File: src/rtl/regfile_writeback_pkg.sv
// Shared constants and types for the register-file write-back controller.
package regfile_writeback_pkg;

  localparam int REG_AWIDTH = 5;
  localparam int NUM_REGS   = 32;
  localparam int WB_DWIDTH  = 32;

  typedef logic [REG_AWIDTH-1:0] reg_addr_t;

  // One pending register-file write: destination and data.
  typedef struct packed {
    reg_addr_t            wa;
    logic [WB_DWIDTH-1:0] wd;
  } wr_req_t;

endpackage

File: src/rtl/regfile_writeback_wb_fifo.sv
// Single-clock FIFO holding returned load results until they win the write port.
module wb_fifo #(
  parameter int DEPTH = 2,
  parameter int WIDTH = 37
) (
  input  logic             clk,
  input  logic             rst,
  input  logic             push_i,
  input  logic [WIDTH-1:0] data_i,
  input  logic             pop_i,
  output logic [WIDTH-1:0] data_o,
  output logic             full_o,
  output logic             empty_o
);

  localparam int AW = (DEPTH > 1) ? $clog2(DEPTH) : 1;
  localparam int CW = AW + 1;

  logic [WIDTH-1:0] mem_q [DEPTH];
  logic [AW-1:0]    wr_ptr_q, wr_ptr_d;
  logic [AW-1:0]    rd_ptr_q, rd_ptr_d;
  logic [CW-1:0]    count_q, count_d;
  logic             do_push, do_pop;

  assign full_o  = (count_q == CW'(DEPTH));
  assign empty_o = (count_q == '0);
  assign do_push = push_i && !full_o;
  assign do_pop  = pop_i && !empty_o;
  assign data_o  = mem_q[rd_ptr_q];

  // Next pointer and occupancy values; DEPTH is a power of two so pointers wrap naturally.
  always_comb begin
    // NOTE: every combinational output gets a default first so no path leaves it unassigned (no latch).
    wr_ptr_d = wr_ptr_q;
    rd_ptr_d = rd_ptr_q;
    count_d  = count_q;
    if (do_push) wr_ptr_d = wr_ptr_q + 1'b1;
    if (do_pop)  rd_ptr_d = rd_ptr_q + 1'b1;
    unique case ({do_push, do_pop})
      2'b10:   count_d = count_q + 1'b1;
      2'b01:   count_d = count_q - 1'b1;
      default: count_d = count_q;
    endcase
  end

  // Pointer and occupancy registers; reset empties the FIFO.
  always_ff @(posedge clk) begin
    // NOTE: sequential state uses non-blocking assignments so all registers update from pre-edge values.
    if (rst) begin
      wr_ptr_q <= '0;
      rd_ptr_q <= '0;
      count_q  <= '0;
    end else begin
      wr_ptr_q <= wr_ptr_d;
      rd_ptr_q <= rd_ptr_d;
      count_q  <= count_d;
    end
  end

  // Storage write; written entries are only ever read after the count says they are valid.
  always_ff @(posedge clk) begin
    // NOTE: storage is deliberately not reset; stale contents are unreachable once the pointers clear.
    if (do_push) mem_q[wr_ptr_q] <= data_i;
  end

endmodule

File: src/rtl/regfile_writeback.sv
// Write-port controller: arbitrates ALU results and buffered load results onto
// the register file's single write port and tracks destinations of outstanding loads.
module regfile_writeback
  import regfile_writeback_pkg::*;
#(
  parameter int LD_DEPTH   = 2,
  parameter int STARVE_MAX = 4,
  parameter int DWIDTH     = WB_DWIDTH
) (
  input  logic                  clk,
  input  logic                  rst,
  input  logic                  alu_valid,
  output logic                  alu_ready,
  input  logic [REG_AWIDTH-1:0] alu_wa,
  input  logic [DWIDTH-1:0]     alu_wd,
  input  logic                  ld_valid,
  output logic                  ld_ready,
  input  logic [REG_AWIDTH-1:0] ld_wa,
  input  logic [DWIDTH-1:0]     ld_wd,
  input  logic                  issue_valid,
  input  logic [REG_AWIDTH-1:0] issue_wa,
  input  logic [REG_AWIDTH-1:0] ra1,
  input  logic [REG_AWIDTH-1:0] ra2,
  output logic                  busy1,
  output logic                  busy2,
  output logic                  we,
  output logic [REG_AWIDTH-1:0] wa,
  output logic [DWIDTH-1:0]     wd,
  output logic                  waw_err
);

  localparam int SW = $clog2(STARVE_MAX + 1);

  typedef struct packed {
    reg_addr_t         wa;
    logic [DWIDTH-1:0] wd;
  } ld_req_t;

  ld_req_t             fifo_in, fifo_head;
  logic                fifo_full, fifo_empty;
  logic                force_fifo, alu_win, fifo_win;
  logic [SW-1:0]       starve_q, starve_d;
  logic [NUM_REGS-1:0] busy_q, busy_d;
  logic                we_q, we_d;
  reg_addr_t           wa_q, wa_d;
  logic [DWIDTH-1:0]   wd_q, wd_d;
  logic                waw_q, waw_d;

  // ld_ready looks only at registered occupancy, so a same-cycle pop never frees a slot.
  assign ld_ready = !fifo_full && !rst;
  assign fifo_in  = '{wa: ld_wa, wd: ld_wd};

  wb_fifo #(
    .DEPTH (LD_DEPTH),
    .WIDTH ($bits(ld_req_t))
  ) u_fifo (
    .clk     (clk),
    .rst     (rst),
    .push_i  (ld_valid && ld_ready),
    .data_i  (fifo_in),
    .pop_i   (fifo_win),
    .data_o  (fifo_head),
    .full_o  (fifo_full),
    .empty_o (fifo_empty)
  );

  assign alu_ready = !force_fifo;
  assign busy1     = busy_q[ra1];
  assign busy2     = busy_q[ra2];
  assign we        = we_q;
  assign wa        = wa_q;
  assign wd        = wd_q;
  assign waw_err   = waw_q;

  // Arbitration, output next-state, starvation counter, scoreboard and WAW detection.
  always_comb begin
    force_fifo = !fifo_empty && (starve_q == SW'(STARVE_MAX));
    alu_win    = alu_valid && !force_fifo;
    fifo_win   = !alu_win && !fifo_empty;

    we_d     = 1'b0;
    wa_d     = wa_q;
    wd_d     = wd_q;
    waw_d    = waw_q;
    busy_d   = busy_q;
    starve_d = '0;

    if (alu_win) begin
      we_d = (alu_wa != '0);
      wa_d = alu_wa;
      wd_d = alu_wd;
      if ((alu_wa != '0) && busy_q[alu_wa]) waw_d = 1'b1;
    end else if (fifo_win) begin
      we_d = (fifo_head.wa != '0);
      wa_d = fifo_head.wa;
      wd_d = fifo_head.wd;
      busy_d[fifo_head.wa] = 1'b0;
    end

    // The ALU overtaking a waiting load ages the load; anything else resets the age.
    if (!fifo_empty && alu_win && (starve_q != SW'(STARVE_MAX)))
      starve_d = starve_q + 1'b1;
    else if (!fifo_empty && alu_win)
      starve_d = starve_q;

    // A new issue to the same register outranks the clear from a retiring load.
    if (issue_valid) busy_d[issue_wa] = 1'b1;
    busy_d[0] = 1'b0;
  end

  // Write-port, scoreboard and status registers.
  always_ff @(posedge clk) begin
    if (rst) begin
      we_q     <= 1'b0;
      wa_q     <= '0;
      wd_q     <= '0;
      waw_q    <= 1'b0;
      busy_q   <= '0;
      starve_q <= '0;
    end else begin
      we_q     <= we_d;
      wa_q     <= wa_d;
      wd_q     <= wd_d;
      waw_q    <= waw_d;
      busy_q   <= busy_d;
      starve_q <= starve_d;
    end
  end

endmodule

File: config.mk
export PLATFORM = asap7
export DESIGN_NAME = regfile_writeback
export DESIGN_NICKNAME = d
export VERILOG_FILES = /design/src/rtl/regfile_writeback_pkg.sv /design/src/rtl/regfile_writeback_wb_fifo.sv /design/src/rtl/regfile_writeback.sv
export SDC_FILE = /design/constraint.sdc
export NUM_CORES = 1
export LEC_CHECK = 0
export ABC_AREA = 1
export BUFFER_PORTS_ARGS = -buffer_cell BUFx2_ASAP7_75t_R
export CAP_MARGIN = 10
export CORE_UTILIZATION = 40
export CORNER = TC
export DETAILED_ROUTE_END_ITERATION = 7
export SETUP_SLACK_MARGIN = 40.0
export SKIP_CTS_REPAIR_TIMING = 1
export SLEW_MARGIN = 20
export SYNTH_ARGS = -nofsm -noshare
export SYNTH_HDL_FRONTEND = slang
export SYNTH_SLANG_ARGS = --single-unit
File: constraint.sdc
# times in ps, capacitances in fF
create_clock -name clk -period 485 [get_ports clk]
set_clock_uncertainty 10 [all_clocks]
set_input_delay 24.25 -clock clk [delete_from_list [all_inputs] [get_ports clk]]
set_output_delay 24.25 -clock clk [all_outputs]
set_load 5 [all_outputs]
==> impl_metrics.tcl, run 1 <==
set metrics [dict create \
    pin_count 137 \
    path_delay_family "simple AND/OR/NAND/NOR gates" \
    clock.fmax_ghz 2.90 \
    core_area_um2 311 \
    critPathKind "flip-flop to flip-flop" \
    crit_chain "INVx2 -> NAND2x1 -> AND3x4 -> AND2x4 -> NOR2x1 -> AO21x1 -> BUFx2" \
    initial_utilization_pct 40.6 \
    dp_hpwl_um 2050 \
    wirelength_um 3040 \
    async_reset_ff_share_pct 0 \
    clock_tree.root_cell "BUFx4" \
    synth_area_per_cell_um2 0.121 \
    synth_top_area_share_pct 35.1 \
    die_height_um 19.8 \
    syn_to_final_growth_pct 23.7 \
    hp-class "input port to flip-flop" \
    grt_overflow_total 0 \
    timing.final.hold_violations 0 \
    power_density_nw_per_um2 7750 \
    synth-seq-cells 152 \
    portBuffers 136 \
    grt_max_degree 75 \
    drtAntennaViolNets 0 \
    crit_buf_inv 2 \
    die_w_um 19.8 \
    p_leak_nw 129 \
    cp.depth 7 \
    netlist_instances 1043 \
    final_cell_mix "BUFx2 (381), AO21x1 (176), DFFHQNx1 (151)" \
    dr.pass1.iters 4 \
    wl_m2_um 1330 \
    slew_violations 0 \
    worstPathArrival_ps 414 \
    numCtsBuffers 17 \
    cts_htree_levels 4 \
    critical_path_required_ps 555 \
    top_layer_used "M5" \
    vdd_ir_drop_max_uv 3000 \
    status "finished clean" \
    vias 9936 \
    insertion_delay_ps 86 \
    grt_use_total_pct 8.83 \
    cp_max_fo 73 \
    finalNetCount 1475 \
    via_per_inst 6.52 \
    antenna_cells 0 \
    drtIter0Drc 204 \
    min_path_cells 4 \
    gp_congestion 0.569 \
    startpoint_type "flip-flop" \
    synth_area_um2 126 \
    finalCriticalPeriod_ps 345 \
    setup_viol 0 \
    dr_wl_m4_um 259 \
    layout_commonest_cell "BUFx2" \
    drc 0 \
    synthTopCellsByArea "DFFHQNx1 (35%), AO21x1 (12%), AOI21x1 (9.1%)" \
    period_share_pct 71.1 \
    critPathMaxStageDelay_ps 81 \
    hold_ws_ps 2.40 \
    worstMarginPinSlew_ps 240 \
    clkSinkCount 152 \
    slew_headroom_pct 25.0 \
    cap_violations 0 \
    drive_above_1_share_pct 39.0 \
    max-clock-path-buffers 2 \
    die_area_um2 391 \
    grt_pass1_vias 7931 \
    rows 65 \
    clk_transition_reported_paths_ps 16 \
    synth.distinct_cells 29 \
    cts_tree "done" \
    fin_setup_tns_ps 0 \
    ys_warn_count 1 \
    yosys.area.top_type "DFFHQNx1" \
    rsz0062_at_grt "false" \
    crit_path_end_kind "flip-flop" \
    wl_m3_um 1360 \
    wire_per_inst_um 1.99 \
    yosys_most_used_dff "DFFHQNx1" \
    grt_pass1_wl_um 4310 \
    worst-r2r-cell-count 7 \
    synth_nets 1137 \
    synth_seq_area_share_pct 35.1 \
    cp_slowest_cell "AND2x4" \
]
==> cell usage after synthesis, types with 2 or more instances <==
cell / number
OR3x1: 11
OA21x2: 69
BUFx6f: 7
AOI21x1: 98
AO21x1: 176
NAND2x1: 99
AND2x4: 2
AO31x2: 14
INVx3: 2
OAI21x1: 55
AND2x2: 27
NOR2x1: 109
DFFHQNx1: 152
AND3x1: 22
BUFx3: 18
BUFx12f: 8
NAND2x2: 2
INVx2: 6
INVx1: 125
BUFx2: 31
NOR2x2: 2
==> per-stage QoR <==
stage | worst slack [ps] | instances | power, mW | utilization, % | cell area, um2
final | 140 | 1524 | 1.21 | 50.3 | 156
after global placement | 161 | 1249 | 0.836 | 42.9 | 133
after CTS | 146 | 1281 | 1.16 | 44.6 | 139
after floorplan | 219 | 1043 | 0.790 | - | 126
after global routing | 125 | 1524 | 1.25 | 50.3 | 156
after detailed placement | 160 | 1249 | 0.837 | 42.9 | 133
==> kinds of logic (layout without fill, tap and decap cells) <==
group | count (synthesis) | after routing | synth area share [%]
xor+xnor | 2 | 2 | 0.254
buf+inv | 198 | 549 | 10.3
compound gates | 415 | 415 | 34.8
flops | 152 | 152 | 35.1
simple gates | 276 | 276 | 19.5
==> final timing paths <==
kind | endpoint | startpoint | slack [ps]
setup / recovery | u_fifo.mem_q[1][0] | u_fifo.count_q[1] | 140
setup reg to reg | u_fifo.mem_q[1][0] | u_fifo.count_q[1] | 140
hold / removal | u_fifo.wr_ptr_q | rst | 2
hold reg to reg | wa[3] | wa[3] | 56
==> final cells by class <==
class	count	area, um2
inverters	133	5.96
repair buffers	384	28.1
clock buffers	21	3.83
fillers	1655	155
clock inverters	11	1.30
well taps	130	3.79
multi-input cells	693	68.9
flip-flops and latches	152	44.3
==> tightest hold or removal path, stage by stage <==
cell and delay [ps]:
BUFx2 15, INVx1 7, BUFx3 34, AND3x1 28
==> layer usage <==
layer,track usage [%],vias up
M2,22.9,5265
M5,2.02,0
M6,0,0
M4,3.16,89
M3,15.3,495
M7,0,-
M1,-,4087
==> registers in the layout, indices dropped and copies added, names as in the netlist, named ones only <==
signal and flops:
u_fifo.mem_q 74, wd 32, busy_q 31, wa 5
starve_q 3, u_fifo.count_q 2, u_fifo.rd_ptr_q 1, u_fifo.wr_ptr_q 1
waw_err 1, we 1
==> report_power, final <==
part | leakage, nW | switching [mW] | internal, mW | total, mW
clock network | 6.95 | 0.159 | 0.174 | 0.332
logic | 87.4 | 0.190 | 0.181 | 0.371
registers | 34.5 | 0.0418 | 0.465 | 0.507
(Power assumes the default switching activity.)
==> run 2: changes to the inputs <==
clock period = 281 ps   (was 485 ps; I/O delays follow)
==> run 2 against run 1 <==
  * The flow now finishes with violations (negative setup slack)
  * Worst hold slack improved by 1.3 ps
  * Sequential share of layout area decreased by 4.0 points
  * Power increased by 95%
  * Die area unchanged
  * First-iteration DRC count increased by 8.3%
  * Critical endpoint is now busy2
  * Clock-buffer cell count unchanged
  * Cell count increased by 8.3%
  * Setup slack got worse by 170 ps
  * Combinational power increased by 110%
  * Routed wire length increased by 11%
  * Largest cell class unchanged
==> impl_metrics.tcl, run 2 (synthesis results as in run 1) <==
set metrics [dict create \
    rsz0062_at_grt "true" \
    clkSinkCount 152 \
    cap_violations 0 \
    max-clock-path-buffers 2 \
    vdd_ir_drop_max_uv 5560 \
    syn_to_final_growth_pct 44.1 \
    setup_viol 28 \
    grt_pass1_vias 8217 \
    slew_violations 0 \
    worstMarginPinSlew_ps 201 \
    antenna_cells 0 \
    cp_max_fo 3 \
    finish.instance_area_um2 182 \
    r2r-start "u_fifo.count_q[0]" \
    stdcell_count 1651 \
    fin_setup_tns_ps -180 \
    critPathMaxStageDelay_ps 63 \
    core_area_um2 311 \
    layout_commonest_cell "BUFx2" \
    cts_htree_levels 4 \
    wire_per_inst_um 2.05 \
    hold_ws_ps 3.74 \
    period_share_pct 110 \
    clock_tree.root_cell "BUFx4" \
    dr.pass1.iters 4 \
    place_ws_ps -3.45 \
    rrSetupSlack_ps -8 \
    drive_above_1_share_pct 51.0 \
    numCtsBuffers 17 \
    wirelength_um 3380 \
    cp-endpoint "busy2" \
    cp_slowest_cell "DFFHQNx1" \
    status "complete, but fails checks" \
    timing.final.hold_violations 0 \
    min_path_cells 5 \
    hp-class "input port to flip-flop" \
    violations "negative setup slack" \
    finalCriticalPeriod_ps 308 \
    portBuffers 136 \
    slew_headroom_pct 37.3 \
    pin_count 137 \
    worst-r2r-cell-count 9 \
    fill_cells 1544 \
    final_cell_mix "BUFx2 (399), AO21x1 (176), DFFHQNx1 (150)" \
    via_per_inst 6.63 \
    die_w_um 19.8 \
    rows 65 \
    cts_tree "done" \
    die_area_um2 391 \
    timing.rr.end "wd[31]" \
    grt_max_degree 59 \
    crit_chain "INVx2 -> NAND2x1 -> AO21x1 -> AO21x1 -> AOI21x1 -> OAI21x1 -> NAND2x1 -> BUFx3" \
    top_register "u_fifo.mem_q" \
    insertion_delay_ps 85 \
    die_height_um 19.8 \
    final_core_util_pct 58.5 \
    clk_transition_reported_paths_ps 17 \
    dpl.cell_count 1278 \
    critical_path_required_ps 257 \
    grt_overflow_total 0 \
    grt_use_total_pct 8.79 \
    clock.fmax_ghz 3.24 \
    gp_congestion 0.574 \
    startpoint_type "flip-flop" \
    initial_utilization_pct 40.6 \
    largest_reg_flops 74 \
    power_mw 2.36 \
    power_density_nw_per_um2 13000 \
    vias 11000 \
    dpl-instance-area_um2 139 \
    drtAntennaViolNets 0 \
    critPathKind "flip-flop to primary output" \
    crit_path_start "busy_q[2]" \
    worstPathArrival_ps 284 \
    drtIter0Drc 221 \
    crit_path_end_kind "primary output" \
    dp_hpwl_um 2130 \
    p_leak_nw 171 \
    finalNetCount 1604 \
    grt_pass1_wl_um 4340 \
    drc 0 \
    setup_ws_ps -27.3 \
]
## run 2: worst min path at each step
| stage | startpoint | to |
|---|---|---|
| 6_report | rst | wd[31] |
| 5_1_grt | alu_wd[25] | wd[25] |
| 4_1_cts | ld_wd[20] | u_fifo.mem_q[0][20] |
| 3_5_place_dp | ld_wa[2] | u_fifo.mem_q[0][34] |
| 3_3_place_gp | ld_wa[2] | u_fifo.mem_q[0][34] |
| 2_1_floorplan | ld_wd[0] | u_fifo.mem_q[1][0] |
## run 2: power breakdown
group	internal (mW)	switching (mW)
combinational	0.414	0.383
clock	0.381	0.279
sequential	0.803	0.0965
total	1.60	0.759
## run 2: layout make-up
cell class | instances | area [um2] | area share [%]
multi-input cells | 695 | 75.6 | 41.6
repair buffers | 509 | 45.7 | 25.1
flip-flops and latches | 152 | 44.4 | 24.4
inverters | 133 | 6.34 | 3.49
clock buffers | 21 | 4.80 | 2.64
well taps | 130 | 3.79 | 2.08
clock inverters | 9 | 1.14 | 0.625
repair inverters | 2 | 0.175 | 0.0961
## run 2: worst max-delay path, delay by kind of cell, from the launching register on
| family | cells | cell delay, ps |
|---|---|---|
| buffers and inverters | 2 | 44 |
| AND/OR/NAND/NOR | 2 | 22 |
| flip-flops | 1 | 63 |
| AO/OA/AOI/OAI | 4 | 70 |
## run 2: per-layer routing
| layer | routed length, um | GRT usage, % |
|---|---|---|
| M2 | 1390 | 22.2 |
| M3 | 1630 | 15.9 |
| M4 | 267 | 3.12 |
| M5 | 89 | 1.85 |
| M6 | 0 | 0 |
| M7 | 0 | 0 |
